--- config.mk ---
export PLATFORM = ihp-sg13g2
export DESIGN_NAME = id_scoreboard_flat
export DESIGN_NICKNAME = d
export VERILOG_FILES = /design/src/rtl/id_scoreboard_pkg.sv /design/src/rtl/id_scoreboard_if.sv /design/src/rtl/id_scoreboard_sb_entry.sv /design/src/rtl/id_scoreboard.sv /design/src/flat_wrapper.sv
export SDC_FILE = /design/constraint.sdc
export NUM_CORES = 1
export LEC_CHECK = 0
export ABC_AREA = 1
export BUFFER_PORTS_ARGS = -buffer_cell sg13g2_buf_2
export CORE_ASPECT_RATIO = 0.8
export CORE_MARGIN = 25
export CORE_UTILIZATION = 48
export CTS_CLUSTER_SIZE = 8
export DETAILED_ROUTE_END_ITERATION = 7
export SYNTH_ARGS = -nofsm -noshare
export SYNTH_HDL_FRONTEND = slang
export SYNTH_SLANG_ARGS = --single-unit
--- constraint.sdc ---
create_clock -name clk -period 6.9 [get_ports clk]
set_clock_uncertainty 0.1 [all_clocks]
set_input_delay 1.035 -clock clk [delete_from_list [all_inputs] [get_ports clk]]
set_output_delay 1.035 -clock clk [all_outputs]
set_load 0.005 [all_outputs]
--- src/rtl/id_scoreboard_pkg.sv ---
// Shared constants for the decode-stage register scoreboard: register-file ids,
// the latency codes the control unit drives onto issue_lat_i, and a width helper.
package id_scoreboard_pkg;

   localparam int SB_LAT_WIDTH = 4;

   localparam int RF_INT = 0;
   localparam int RF_FP  = 1;

   localparam int LAT_LOAD = 1;
   localparam int LAT_MUL  = 2;
   localparam int LAT_FPU  = 3;
   localparam int LAT_DIV  = 15;

   // A single register file still needs a 1-bit select field.
   function automatic int clog2_min1(input int n);
      return (n <= 2) ? 1 : $clog2(n);
   endfunction

endpackage

--- src/rtl/id_scoreboard_if.sv ---
// Issue/writeback/stall bundle between the decode stage (master) and the
// register scoreboard (slave).
interface id_scoreboard_if #(
   parameter int REG_ADDR_WIDTH = 5,
   parameter int NUM_RF         = 2,
   parameter int NUM_SRC        = 3,
   parameter int LAT_WIDTH      = 4
);
   localparam int RF_W  = id_scoreboard_pkg::clog2_min1(NUM_RF);
   localparam int CNT_W = $clog2(NUM_RF * (2 ** REG_ADDR_WIDTH)) + 1;

   logic                              issue_valid_i;
   logic                              issue_wr_i;
   logic [RF_W-1:0]                   issue_rf_i;
   logic [REG_ADDR_WIDTH-1:0]         issue_waddr_i;
   logic [LAT_WIDTH-1:0]              issue_lat_i;
   logic [NUM_SRC-1:0]                issue_src_en_i;
   logic [NUM_SRC*RF_W-1:0]           issue_src_rf_i;
   logic [NUM_SRC*REG_ADDR_WIDTH-1:0] issue_src_addr_i;
   logic                              flush_i;
   logic                              wb_valid_i;
   logic [RF_W-1:0]                   wb_rf_i;
   logic [REG_ADDR_WIDTH-1:0]         wb_waddr_i;
   logic                              stall_o;
   logic                              issue_accept_o;
   logic [NUM_SRC-1:0]                src_pending_o;
   logic                              busy_o;
   logic [CNT_W-1:0]                  pending_cnt_o;

   modport master (
      output issue_valid_i, issue_wr_i, issue_rf_i, issue_waddr_i, issue_lat_i,
             issue_src_en_i, issue_src_rf_i, issue_src_addr_i, flush_i,
             wb_valid_i, wb_rf_i, wb_waddr_i,
      input  stall_o, issue_accept_o, src_pending_o, busy_o, pending_cnt_o
   );

   modport slave (
      input  issue_valid_i, issue_wr_i, issue_rf_i, issue_waddr_i, issue_lat_i,
             issue_src_en_i, issue_src_rf_i, issue_src_addr_i, flush_i,
             wb_valid_i, wb_rf_i, wb_waddr_i,
      output stall_o, issue_accept_o, src_pending_o, busy_o, pending_cnt_o
   );

endinterface

--- src/rtl/id_scoreboard_sb_entry.sv ---
// One scoreboard entry: pending bit plus a saturating latency countdown.
// Set beats clear so an accept overrides a same-cycle writeback.
module sb_entry #(
   parameter int LAT_WIDTH = 4
) (
   input  logic                 clk,
   input  logic                 rst,
   input  logic                 set_i,
   input  logic [LAT_WIDTH-1:0] lat_i,
   input  logic                 clr_i,
   output logic                 pend_o,
   output logic                 busy_o
);

   logic                 pend_q, pend_d;
   logic [LAT_WIDTH-1:0] cnt_q, cnt_d;

   always_comb begin
      pend_d = pend_q;
      cnt_d  = (cnt_q != '0) ? cnt_q - LAT_WIDTH'(1) : cnt_q;
      if (set_i) begin
         pend_d = 1'b1;
         cnt_d  = lat_i;
      end else if (clr_i) begin
         pend_d = 1'b0;
         cnt_d  = '0;
      end
   end

   always_ff @(posedge clk) begin
      if (rst) begin
         pend_q <= 1'b0;
         cnt_q  <= '0;
      end else begin
         pend_q <= pend_d;
         cnt_q  <= cnt_d;
      end
   end

   assign pend_o = pend_q;
   assign busy_o = pend_q & (cnt_q != '0);

endmodule

--- src/rtl/id_scoreboard.sv ---
// Decode-stage register scoreboard: per-register in-flight tracking for the
// integer and float files, RAW/WAW stall generation and a pending-entry count.
module id_scoreboard
   import id_scoreboard_pkg::*;
#(
   parameter int REG_ADDR_WIDTH = 5,
   parameter int NUM_RF         = 2,
   parameter int NUM_SRC        = 3,
   parameter int LAT_WIDTH      = 4
) (
   input  logic           clk,
   input  logic           rst,
   id_scoreboard_if.slave sb
);

   localparam int RF_W    = clog2_min1(NUM_RF);
   localparam int IDX_W   = RF_W + REG_ADDR_WIDTH;
   localparam int NUM_ENT = NUM_RF * (2 ** REG_ADDR_WIDTH);
   localparam int CNT_W   = $clog2(NUM_ENT) + 1;

   logic [(2**IDX_W)-1:0] pend_vec;
   logic [(2**IDX_W)-1:0] busy_vec;
   logic [IDX_W-1:0]      dst_idx;
   logic [IDX_W-1:0]      wb_idx;
   logic [IDX_W-1:0]      src_idx [NUM_SRC];
   logic                  raw, waw, stall, accept, set_en, wb_dec;
   logic [NUM_SRC-1:0]    src_pend;
   logic [CNT_W-1:0]      cnt_q, cnt_d;
   logic                  busy_q, busy_d;

   // Entry index is {file, register}, so entry 0 is integer x0.
   assign dst_idx = {sb.issue_rf_i, sb.issue_waddr_i};
   assign wb_idx  = {sb.wb_rf_i, sb.wb_waddr_i};

   for (genvar k = 0; k < NUM_SRC; k++) begin : g_src
      assign src_idx[k] = {sb.issue_src_rf_i[k*RF_W +: RF_W],
                           sb.issue_src_addr_i[k*REG_ADDR_WIDTH +: REG_ADDR_WIDTH]};
   end

   for (genvar i = 0; i < 2**IDX_W; i++) begin : g_ent
      if (i < NUM_ENT) begin : g_real
         sb_entry #(.LAT_WIDTH(LAT_WIDTH)) u_entry (
            .clk    (clk),
            .rst    (rst),
            .set_i  (set_en && (dst_idx == IDX_W'(i))),
            .lat_i  (sb.issue_lat_i),
            .clr_i  (sb.wb_valid_i && (wb_idx == IDX_W'(i))),
            .pend_o (pend_vec[i]),
            .busy_o (busy_vec[i])
         );
      end else begin : g_pad
         assign pend_vec[i] = 1'b0;
         assign busy_vec[i] = 1'b0;
      end
   end

   always_comb begin
      raw      = 1'b0;
      src_pend = '0;
      for (int k = 0; k < NUM_SRC; k++) begin
         src_pend[k] = pend_vec[src_idx[k]];
         if (sb.issue_src_en_i[k] && busy_vec[src_idx[k]]) raw = 1'b1;
      end
      waw    = sb.issue_wr_i && busy_vec[dst_idx];
      stall  = sb.issue_valid_i && (raw || waw);
      accept = sb.issue_valid_i && !stall && !sb.flush_i;
      set_en = accept && sb.issue_wr_i && (dst_idx != '0);
   end

   // Count tracks the pending bits; a writeback overridden by an accept is net 0.
   always_comb begin
      wb_dec = sb.wb_valid_i && pend_vec[wb_idx] && !(set_en && (dst_idx == wb_idx));
      cnt_d  = cnt_q;
      if (set_en && !pend_vec[dst_idx]) cnt_d = cnt_d + CNT_W'(1);
      if (wb_dec) cnt_d = cnt_d - CNT_W'(1);
      busy_d = (cnt_d != '0);
   end

   always_ff @(posedge clk) begin
      if (rst) begin
         cnt_q  <= '0;
         busy_q <= 1'b0;
      end else begin
         cnt_q  <= cnt_d;
         busy_q <= busy_d;
      end
   end

   assign sb.stall_o        = stall;
   assign sb.issue_accept_o = accept;
   assign sb.src_pending_o  = src_pend;
   assign sb.busy_o         = busy_q;
   assign sb.pending_cnt_o  = cnt_q;

endmodule

--- src/flat_wrapper.sv ---
// flat-port wrapper written by rule: the top's interface ports become plain ports
module id_scoreboard_flat import id_scoreboard_pkg::*;
#(
   parameter int REG_ADDR_WIDTH = 5,
   parameter int NUM_RF         = 2,
   parameter int NUM_SRC        = 3,
   parameter int LAT_WIDTH      = 4
)
  (clk, rst, sb_issue_valid_i, sb_issue_wr_i, sb_issue_rf_i, sb_issue_waddr_i, sb_issue_lat_i, sb_issue_src_en_i, sb_issue_src_rf_i, sb_issue_src_addr_i, sb_flush_i, sb_wb_valid_i, sb_wb_rf_i, sb_wb_waddr_i, sb_stall_o, sb_issue_accept_o, sb_src_pending_o, sb_busy_o, sb_pending_cnt_o);
  id_scoreboard_if #(.REG_ADDR_WIDTH(REG_ADDR_WIDTH), .NUM_RF(NUM_RF), .NUM_SRC(NUM_SRC), .LAT_WIDTH(LAT_WIDTH)) sb_i ();
  input  logic clk;
  input  logic rst;
  input wire logic [$bits(sb_i.issue_valid_i)-1:0] sb_issue_valid_i;
  input wire logic [$bits(sb_i.issue_wr_i)-1:0] sb_issue_wr_i;
  input wire logic [$bits(sb_i.issue_rf_i)-1:0] sb_issue_rf_i;
  input wire logic [$bits(sb_i.issue_waddr_i)-1:0] sb_issue_waddr_i;
  input wire logic [$bits(sb_i.issue_lat_i)-1:0] sb_issue_lat_i;
  input wire logic [$bits(sb_i.issue_src_en_i)-1:0] sb_issue_src_en_i;
  input wire logic [$bits(sb_i.issue_src_rf_i)-1:0] sb_issue_src_rf_i;
  input wire logic [$bits(sb_i.issue_src_addr_i)-1:0] sb_issue_src_addr_i;
  input wire logic [$bits(sb_i.flush_i)-1:0] sb_flush_i;
  input wire logic [$bits(sb_i.wb_valid_i)-1:0] sb_wb_valid_i;
  input wire logic [$bits(sb_i.wb_rf_i)-1:0] sb_wb_rf_i;
  input wire logic [$bits(sb_i.wb_waddr_i)-1:0] sb_wb_waddr_i;
  output wire logic [$bits(sb_i.stall_o)-1:0] sb_stall_o;
  output wire logic [$bits(sb_i.issue_accept_o)-1:0] sb_issue_accept_o;
  output wire logic [$bits(sb_i.src_pending_o)-1:0] sb_src_pending_o;
  output wire logic [$bits(sb_i.busy_o)-1:0] sb_busy_o;
  output wire logic [$bits(sb_i.pending_cnt_o)-1:0] sb_pending_cnt_o;
  assign sb_i.issue_valid_i = sb_issue_valid_i;
  assign sb_i.issue_wr_i = sb_issue_wr_i;
  assign sb_i.issue_rf_i = sb_issue_rf_i;
  assign sb_i.issue_waddr_i = sb_issue_waddr_i;
  assign sb_i.issue_lat_i = sb_issue_lat_i;
  assign sb_i.issue_src_en_i = sb_issue_src_en_i;
  assign sb_i.issue_src_rf_i = sb_issue_src_rf_i;
  assign sb_i.issue_src_addr_i = sb_issue_src_addr_i;
  assign sb_i.flush_i = sb_flush_i;
  assign sb_i.wb_valid_i = sb_wb_valid_i;
  assign sb_i.wb_rf_i = sb_wb_rf_i;
  assign sb_i.wb_waddr_i = sb_wb_waddr_i;
  assign sb_stall_o = sb_i.stall_o;
  assign sb_issue_accept_o = sb_i.issue_accept_o;
  assign sb_src_pending_o = sb_i.src_pending_o;
  assign sb_busy_o = sb_i.busy_o;
  assign sb_pending_cnt_o = sb_i.pending_cnt_o;
  id_scoreboard #(.REG_ADDR_WIDTH(REG_ADDR_WIDTH), .NUM_RF(NUM_RF), .NUM_SRC(NUM_SRC), .LAT_WIDTH(LAT_WIDTH)) u_core (.clk(clk), .rst(rst), .sb(sb_i));
endmodule
[Word level (Yosys, flattened, before mapping)]
Index checks and enable logic that the tools add are counted.
Cells by class
  eq/ne operators: 127
  $add $sub $neg: 66
  muxes and demuxes: 343
  order comparisons: 5
  reductions and logical operators: 342
  bitwise gates (word level): 64
Operators by type and width (number)
  $mux W4: 192
  $eq A6 B6 Y1 const B: 64
  $reduce_bool A4 Y1: 64
  $sub A4 B1 Y4 const B: 64
  $eq A6 B5 Y1 const B: 32
  $reduce_bool A3 Y1: 64
  $logic_and A1 B1 Y1: 141
  $mux W1: 140
  $reduce_bool A2 Y1: 64
  $eq A6 B4 Y1 const B: 16
  $and A1 B1 Y1: 64
  $bmux W1 S6: 9
  $eq A6 B3 Y1 const B: 8
  $lt A6 B7 Y1 const B: 5
  $eq A6 B2 Y1 const B: 4
  $mux W7: 2
  $eq A6 B1 Y1 const B: 2
  $logic_not A6 Y1: 2
  $add A7 B1 Y7 const B: 1
  $reduce_bool A7 Y1: 1
  $sub A7 B1 Y7 const B: 1
  $eq A6 B6 Y1: 1
  $reduce_bool A6 Y1: 1
  $logic_not A1 Y1: 4
  $logic_or A1 B1 Y1: 1
Storage, ports and cells
  logic and storage cells: 1077
  bits of input ports: 43
  register bits after elaboration: 328

[Longest topological paths before layout]
Gate-level depths: netlist of run 1.
  depth after elaboration: 20
  depth in mapped cells: 31
  gate-level depth less buffers: 29

[Modules after synthesis]
A second synthesis of run 1 with hierarchy kept.
Second synthesis, totals
  cells, all modules: 3796
  area total of the unflattened synthesis: 45299.3 um^2
By module, submodules not included
  sb_entry: area each 500.7 um^2, cells each 36, instances 64, seq. area each 244.9 um^2
  id_scoreboard: area each 13254.6 um^2, cells each 1492, instances 1, seq. area each 391.9 um^2

[Least setup slack after synthesis of run 1]
Ideal clock, no wire load.
  kind: in2out
  start: in sb_issue_waddr_i[1]
  end: out sb_issue_accept_o
  required time: 5.765 ns
  cell stages on the path: 16
  buffers on the path: 3
  arrival time: 2.007 ns
  path slack: 3.758 ns
  path through: buf_8 > inv_4 > nand2_2 > buf_8 > buf_16 > nor2b_2 > and2_1 > nor3_2 > nor2_1 > nor2_2 > nand3_1 > nand2b_1 > a21oi_2 > nor2_2 > nand3_1 > inv_1
Between the ends
  word-level cells in the longest chain between the ends: 8
RTL lines
  start: declaration: RTL line flat_wrapper.sv:16  | input wire logic [$bits(sb_i.issue_waddr_i)-1:0] sb_issue_waddr_i;
  $bmux W1 S6: RTL line id_scoreboard.sv:64  | waw = sb.issue_wr_i && busy_vec[dst_idx];
  $mux W1 (implied by the code): RTL line id_scoreboard.sv:64
  $logic_and A1 B1 Y1: RTL line id_scoreboard.sv:64
  $logic_or A1 B1 Y1: RTL line id_scoreboard.sv:65  | stall = sb.issue_valid_i && (raw || waw);
  $logic_and A1 B1 Y1: RTL line id_scoreboard.sv:65
  $logic_not A1 Y1: RTL line id_scoreboard.sv:66  | accept = sb.issue_valid_i && !stall && !sb.flush_i;
  $logic_and A1 B1 Y1 (2 in series): RTL line id_scoreboard.sv:66
  end: declaration: RTL line flat_wrapper.sv:26  | output wire logic [$bits(sb_i.issue_accept_o)-1:0] sb_issue_accept_o;
Every way passes these cells. The select of a mux whose other input is x is not followed.

[Worst setup path after layout of run 1]
  start: in sb_issue_src_addr_i[5]
  end: reg u_core.g_ent[5].g_real.u_entry.cnt_q[0]
Between the ends
  word-level cells in the longest chain between the ends: 14
  elaborated cells between the ends (all ways): 15
RTL lines
  start: declaration: RTL line flat_wrapper.sv:20  | input wire logic [$bits(sb_i.issue_src_addr_i)-1:0] sb_issue_src_addr_i;
  $bmux W1 S6 (*): RTL line id_scoreboard.sv:62  | if (sb.issue_src_en_i[k] && busy_vec[src_idx[k]]) raw = 1'b1;
  $mux W1 (implied by the code) (*): RTL line id_scoreboard.sv:62
  $logic_and A1 B1 Y1 (*): RTL line id_scoreboard.sv:62
  $mux W1 (*) (2 in series): RTL line id_scoreboard.sv:62
  $logic_or A1 B1 Y1 (*): RTL line id_scoreboard.sv:65
  $logic_and A1 B1 Y1 (*): RTL line id_scoreboard.sv:65
  $logic_not A1 Y1 (*): RTL line id_scoreboard.sv:66
  $logic_and A1 B1 Y1 (*) (2 in series): RTL line id_scoreboard.sv:66
  $logic_and A1 B1 Y1 (*) (2 in series): RTL line id_scoreboard.sv:67  | set_en = accept && sb.issue_wr_i && (dst_idx != '0);
  $logic_and A1 B1 Y1 (*): RTL line id_scoreboard.sv:45  | .set_i (set_en && (dst_idx == IDX_W'(i))),
  $reduce_bool A3 Y1 (no line) / $mux W4 (equally long branches)
  end signal: assignment: RTL line id_scoreboard_sb_entry.sv:36  | cnt_q <= cnt_d;
  end: declaration: RTL line id_scoreboard_sb_entry.sv:16  | logic [LAT_WIDTH-1:0] cnt_q, cnt_d;
Mark *: on every way between the ends. The rest lies on a longest branch, timed or not. The select of a mux whose other input is x is not followed.
A chain may end at the register's enable or synchronous reset.

==> run metrics, run 1 <==
status=finished, final reports clean; Fmax achieved=231 MHz; Design Power=approximately 0.0076 W; Worst Tran Pin Value=between 500 and 600 ps; # diodes=0; CTS tree=done; Syn-to-layout area delta=8.51%; IO Pins=56; wire per inst=about 30 um; port bufs=55; TNS Setup=0 ps; register area=between 0.015 and 0.02 mm^2; total gr overflow=0; multi-input logic area=0.0226 mm^2; max-fanout violation count=0; TritonCTS Sinks=~320; cell leakage power=~2800 nW; max_slew headroom=0.768; final worst-path cycle share=0.629; Worst Hold Class=reg -> reg; Die ar.=0.124 mm^2; fin area=0.0474 mm^2; share of cells above drive strength 1=0.106; Pins Over Slew Limit=0; cell row count=70; DP HPWL=about 90,000 um; Critical Path Fanout Max=8; htree depth=3; DP Area=about 0.045 mm^2; synth warn=1; Remaining DRCs=0; vias in the first global route=around 23,000; die width=between 300 and 400 um; Final nets=3,808; Fillers=5,305; Synth Instances=between 3,000 and 4,000; Worst VDD drop=between 3 and 4 mV; Longest Clk Path Bufs=3; element type at the critical path end=flop; Setup Viol. Count Final=0; Initial DRC Count=about 1,700; antenna violations before repair=0; Core Footprint=0.0890 mm^2; cts hold-fix bufs=0; drt pass-1 iters=5; pre-CTS WS=between 2000 and 2500 ps; Final min period=around 4300 ps; first-pass GRT wire length=between 150,000 and 200,000 um; synthesized area per cell=12.8 um^2; number of post-CTS setup repair buffers=0; #FFs+latches synth=about 320; CTS clk-pin slew, worst paths=roughly 20 ps; Final Hold Viols=0; clock latency on the worst-skew pair=290 ps; CTS root buffer=buf_16; hold_ws=235 ps; GRT Overall Usage=0.117; DRT Metal2 WL=50,100 um; pwr dens=roughly 160 mW/mm^2; Total Routed Length=approximately 110,000 um; worst setup margin=2560 ps; gpl congestion=between 0.5 and 0.6; RSZ-0062 raised after global routing=no; WS Path Type=in -> reg; vias post-DR=~23,000; # Taps=0; CTS Buf Count=50; sequential share of the synthesized area=0.362; DIE HEIGHT=approximately 320 um; remaining antenna violation count=0; largest net degree at the start of global routing=9; Yosys cell types=38; post-DR vias/cell=about 6.1; DR WL Metal4=roughly 6800 um; mapped cell area=roughly 0.044 mm^2; CP Data Arrival Time=4400 ps; CTS resizes=0; ys flop type=dfrbpq_1; CP startpoint kind=primary input; Initial Utilization=0.490; max cap viols=0; wire length on Metal3=54,700 um; CP Data Required Time=between 6000 and 7000 ps
[state kept, by name, indices dropped and copies added (netlist names)]
name,flops
u_core.sb.pending_cnt_o,7
u_core.sb.busy_o,1
u_core.g_ent.g_real.u_entry.cnt_q,252
u_core.g_ent.g_real.u_entry.pend_o,63
[cell type report]
cell class	instances	area share
Tie cell	323	0.0495
Clock buffer	58	0.0555
Sequential cell	323	0.334
Timing Repair Buffer	218	0.0355
Multi-Input combinational cell	2442	0.477
Inverter	407	0.0489
[worst max-delay path, cell delays in order]
cell and delay [ps]:
buf_2 90, buf_1 140, buf_1 200, buf_1 180
buf_1 140, buf_1 180, nor2_1 90, a21oi_1 90
o21ai_1 80, nand3_1 50, nand3_1 70, nand3_1 70
nor2b_1 120, nor2_2 50, nor2_2 60, nand3_1 120
nor3_2 240, nand2_1 480, buf_1 330, nor2_2 190
nor2_1 150, inv_1 50, o21ai_1 90, nor2_1 90
[report_power, final]
part	switching, W	internal [W]
clock network	0.000602	0.00122
registers	0.000264	0.00326
logic	0.00140	0.000836
total	0.00227	0.00532
[stage by stage]
stage | instances | utilization
2_1_floorplan | 3741 | -
3_3_place_gp | 3713 | 0.503
3_5_place_dp | 3713 | 0.503
4_1_cts | 3771 | 0.532
5_1_grt | 3771 | 0.532
6_report | 3771 | 0.532
[synthesized netlist by cell type (25+ instances only)]
library cell | count | area, um^2
a21oi_1 | 144 | 1310
a22oi_1 | 291 | 3160
buf_1 | 118 | 856
buf_2 | 39 | 354
buf_4 | 46 | 668
buf_8 | 41 | 967
dfrbpq_1 | 323 | 15800
inv_1 | 389 | 2120
nand2_1 | 342 | 2480
nand2_2 | 79 | 860
nand2b_1 | 53 | 481
nand3_1 | 223 | 2020
nand3b_1 | 43 | 546
nor2_1 | 710 | 5150
nor2_2 | 139 | 1510
nor2b_1 | 33 | 299
nor3_2 | 25 | 408
o21ai_1 | 125 | 1130
xnor2_1 | 97 | 1410
xor2_1 | 48 | 697
[placed cells by master, fill, tap and decap left out, types with 3 or more instances in the layout]
master	n
inv_2	10
buf_16	58
and2_1	3
or4_1	12
tiehi	323
nor2_2	139
xor2_1	48
nor3_1	21
nor2b_2	9
inv_1	389
nand3_1	223
o21ai_1	125
a22oi_1	291
nand2b_2	8
nor2_1	710
dfrbpq_1	323
a221oi_1	5
nand2_1	342
xnor2_1	97
nand2b_1	53
nand2_2	79
buf_2	55
nand3b_1	43
nor3_2	25
nand4_1	4
a21oi_2	10
buf_1	163
a21oi_1	144
nor2b_1	33
a21o_1	10
inv_4	5
nor4_1	6
[per-layer routing]
| layer | vias up | global-route usage | share of wire |
|---|---|---|---|
| Metal2 | 10600 | 0.254 | 0.45 |
| Metal1 | 11600 | - | - |
| Metal3 | 903 | 0.211 | 0.49 |
| Metal4 | 65 | 0.00261 | 0.060 |
| Metal5 | - | 0.00201 | 0.0083 |
[worst paths after layout]
kind / start / endpoint / slack, ps / cells after the start
setup / recovery: sb_issue_src_addr_i[5] / u_core.g_ent[5].g_real.u_entry.cnt_q[0] / 2560 / 24
hold / removal: u_core.g_ent[32].g_real.u_entry.pend_o / u_core.g_ent[32].g_real.u_entry.pend_o / 230 / 2
setup reg to reg: u_core.g_ent[9].g_real.u_entry.cnt_q[0] / u_core.g_ent[5].g_real.u_entry.cnt_q[0] / 3410 / 22
hold reg to reg: u_core.g_ent[32].g_real.u_entry.pend_o / u_core.g_ent[32].g_real.u_entry.pend_o / 230 / 2
[logic make-up after synthesis]
group,count (synthesis),synth area share
compound gates,585,0.136
xor+xnor,145,0.0482
buf+inv,653,0.120
flops,323,0.362
other cells,1,0.000166
simple gates,1712,0.333
Power figures use the tool's default switching activity.
==> run 2, diff against run 1 <==
--- a/config.mk
+++ b/config.mk
@@ -5,13 +5,14 @@
 export SDC_FILE = /design/constraint.sdc
 export NUM_CORES = 1
 export LEC_CHECK = 0
-export ABC_AREA = 1
+export ABC_AREA = 0
 export BUFFER_PORTS_ARGS = -buffer_cell sg13g2_buf_2
 export CORE_ASPECT_RATIO = 0.8
 export CORE_MARGIN = 25
 export CORE_UTILIZATION = 48
 export CTS_CLUSTER_SIZE = 8
 export DETAILED_ROUTE_END_ITERATION = 7
+export PLACE_DENSITY = 0.67
 export SYNTH_ARGS = -nofsm -noshare
 export SYNTH_HDL_FRONTEND = slang
 export SYNTH_SLANG_ARGS = --single-unit
==> constraint.sdc (replaced) <==
create_clock -name clk -period 3.54 [get_ports clk]
set_clock_uncertainty 0.1 [all_clocks]
set_input_delay 0.531 -clock clk [delete_from_list [all_inputs] [get_ports clk]]
set_output_delay 0.531 -clock clk [all_outputs]
set_load 0.005 [all_outputs]
==> run metrics, run 2 <==
pwr dens=between 200 and 300 mW/mm^2; register area=about 0.016 mm^2; # Taps=0; Worst R2R Setup Slack=between 400 and 500 ps; max_slew headroom=0.770; Syn-to-layout area delta=3.64%; Worst Tran Pin Value=576 ps; largest net degree at the start of global routing=9; commonest cells in the netlist=o21ai_1, dfrbpq_1, nor3_1, buf_1, nand2_1; GRT Overall Usage=0.116; vias in the first global route=about 22,000; Fmax achieved=about 320 MHz; ys flop type=dfrbpq_1; Initial DRC Count=between 2,000 and 2,500; CTS resizes=0; antenna violations before repair=0; CTS Buf Count=50; largest cells by area after synthesis=dfrbpq_1, mux4_1, o21ai_1; TritonCTS Sinks=between 300 and 400; cell row count=slightly above 70; mapped cell area=0.0455 mm^2; Remaining DRCs=0; DRT Metal2 WL=50,700 um; die width=between 300 and 400 um; port bufs=55; share of cells above drive strength 1=0.0743; gpl congestion=about 0.71; Biggest register=u_core.g_ent.g_real.u_entry.cnt_q; DP HPWL=between 90,000 and 100,000 um; DP Area=0.0445 mm^2; CTS tree=done; Switching Share=0.257; Synth top area share=0.348; Worst VDD drop=around 7.5 mV; Final nets=3,147; Longest Clk Path Bufs=3; total gr overflow=0; CTS clk-pin slew, worst paths=around 30 ps; max cap viols=0; # diodes=0; first-pass GRT wire length=between 150,000 and 200,000 um; Synth area leader=dfrbpq_1; max reg flops=between 200 and 300; Final min period=3090 ps; #FFs+latches synth=323; CP Data Arrival Time=~2500 ps; Die ar.=0.128 mm^2; sequential share of the synthesized area=0.348; synthesized area per cell=approximately 16 um^2; max-fanout violation count=0; Core Util, Final=0.504; Fillers=roughly 5,400; RSZ-0062 raised after global routing=no; top-count cell post-synth=o21ai_1; post-DR vias/cell=7.33; Critical Path Fanout Max=8; Pint=approximately 0.0093 W; number of post-CTS setup repair buffers=0; Final Hold Viols=0; DIE HEIGHT=around 330 um; DR WL Metal4=10,900 um; Setup Viol. Count Final=0; wire per inst=approximately 38 um; synth warn=1; CP startpoint kind=primary input; Worst Hold Class=reg -> reg; fin area=around 0.047 mm^2; Design Power=0.0125 W; status=finished, final reports clean; vias post-DR=around 23,000; cts hold-fix bufs=0; final worst-path cycle share=0.874; wire length on Metal3=52,600 um; sequential share of power=0.497; Core Footprint=about 0.093 mm^2; remaining antenna violation count=0; commonest non-fill, non-tap cell in the layout=o21ai_1; CTS root buffer=buf_16; element type at the critical path end=primary output; CP Data Required Time=2910 ps; IO Pins=56; Yosys cell types=43; Initial Utilization=0.487; multi-input logic area=between 0.02 and 0.025 mm^2; Pins Over Slew Limit=0; most frequent cells in the layout=o21ai_1, dfrbpq_1, tiehi; Total Routed Length=118,000 um; Synth Instances=2,918; clock latency on the worst-skew pair=slightly below 300 ps; clock group share of total power=0.286; TNS Setup=0 ps; Logic pwr share=0.216; htree depth=3; Psw=around 0.0032 W; drt pass-1 iters=5; WS Path Type=in -> out; cell leakage power=3120 nW
[run 2: cell types whose count changed after synthesis, sizes merged, moves of 55 or more]
| cell | delta |
|---|---|
| a22oi | -252 |
| nor2 | -720 |
| nor3 | +178 |
| mux2 | +121 |
| nor2b | +55 |
| nand3 | -115 |
| and2 | +58 |
| inv | -303 |
| or4 | +59 |
| o21ai | +244 |
| buf | +254 |
| nand2 | -203 |
| mux4 | +98 |
| xnor2 | -69 |
[run 2: cell families after synthesis]
family | after synthesis | share of synthesized area
and+or+nand+nor | 1116 | 0.235
buffers and inverters | 604 | 0.140
AOI/OAI and AO/OA | 590 | 0.125
DFF | 323 | 0.348
muxes | 219 | 0.130
xor gates and xnor gates | 65 | 0.0208
other | 1 | 0.000160
[run 2: power groups by stage]
| stage | logic (W) | clock network [W] | registers (W) |
|---|---|---|---|
| floorplan | 0.00258 | 0 | 0.00602 |
| detailed placement | 0.00262 | 0 | 0.00625 |
| global placement | 0.00256 | 0 | 0.00621 |
| CTS | 0.00264 | 0.00360 | 0.00621 |
| finish | 0.00271 | 0.00358 | 0.00622 |
| global route | 0.00292 | 0.00374 | 0.00627 |
[run 2: through the flow]
step	hold slack [ps]	worst slack (ps)	instances
after floorplan	168	1050	3240
after global routing	226	379	3110
after detailed placement	196	265	3052
after global placement	191	323	3052
final	208	448	3110
after CTS	204	521	3110
[run 2: metal layers]
layer / track usage / share of wire / up-vias
Metal5: 0.00903 / 0.030 / -
Metal3: 0.194 / 0.45 / 1450
Metal2: 0.252 / 0.43 / 10600
Metal4: 0.0149 / 0.092 / 260
Metal1: - / - / 10500
[run 2: critical path, stage by stage]
cell      delay, ps
buf_2            80
buf_4           100
buf_2           130
inv_2           110
buf_1           180
mux4_1          270
a221oi_1        150
nand4_1         180
a22oi_1         220
or3_1           240
nor2_1          110
and2_1           90
buf_2            80
[run 2: area by class of cell]
type	count	share of cell area
multi-input cells	1990	0.494
tie cells	323	0.0498
clock buffers	58	0.0558
repair buffers	312	0.0515
inverters	104	0.0131
flip-flops and latches	323	0.336
[run 2: worst paths after layout]
path	to	cells after the start	from
worst max-delay path	sb_issue_accept_o	13	sb_issue_src_addr_i[11]
worst min-delay path	u_core.g_ent[3].g_real.u_entry.pend_o	2	u_core.g_ent[3].g_real.u_entry.pend_o
worst max register to register	u_core.g_ent[8].g_real.u_entry.cnt_q[0]	12	u_core.g_ent[14].g_real.u_entry.cnt_q[0]
worst min register to register	u_core.g_ent[3].g_real.u_entry.pend_o	2	u_core.g_ent[3].g_real.u_entry.pend_o
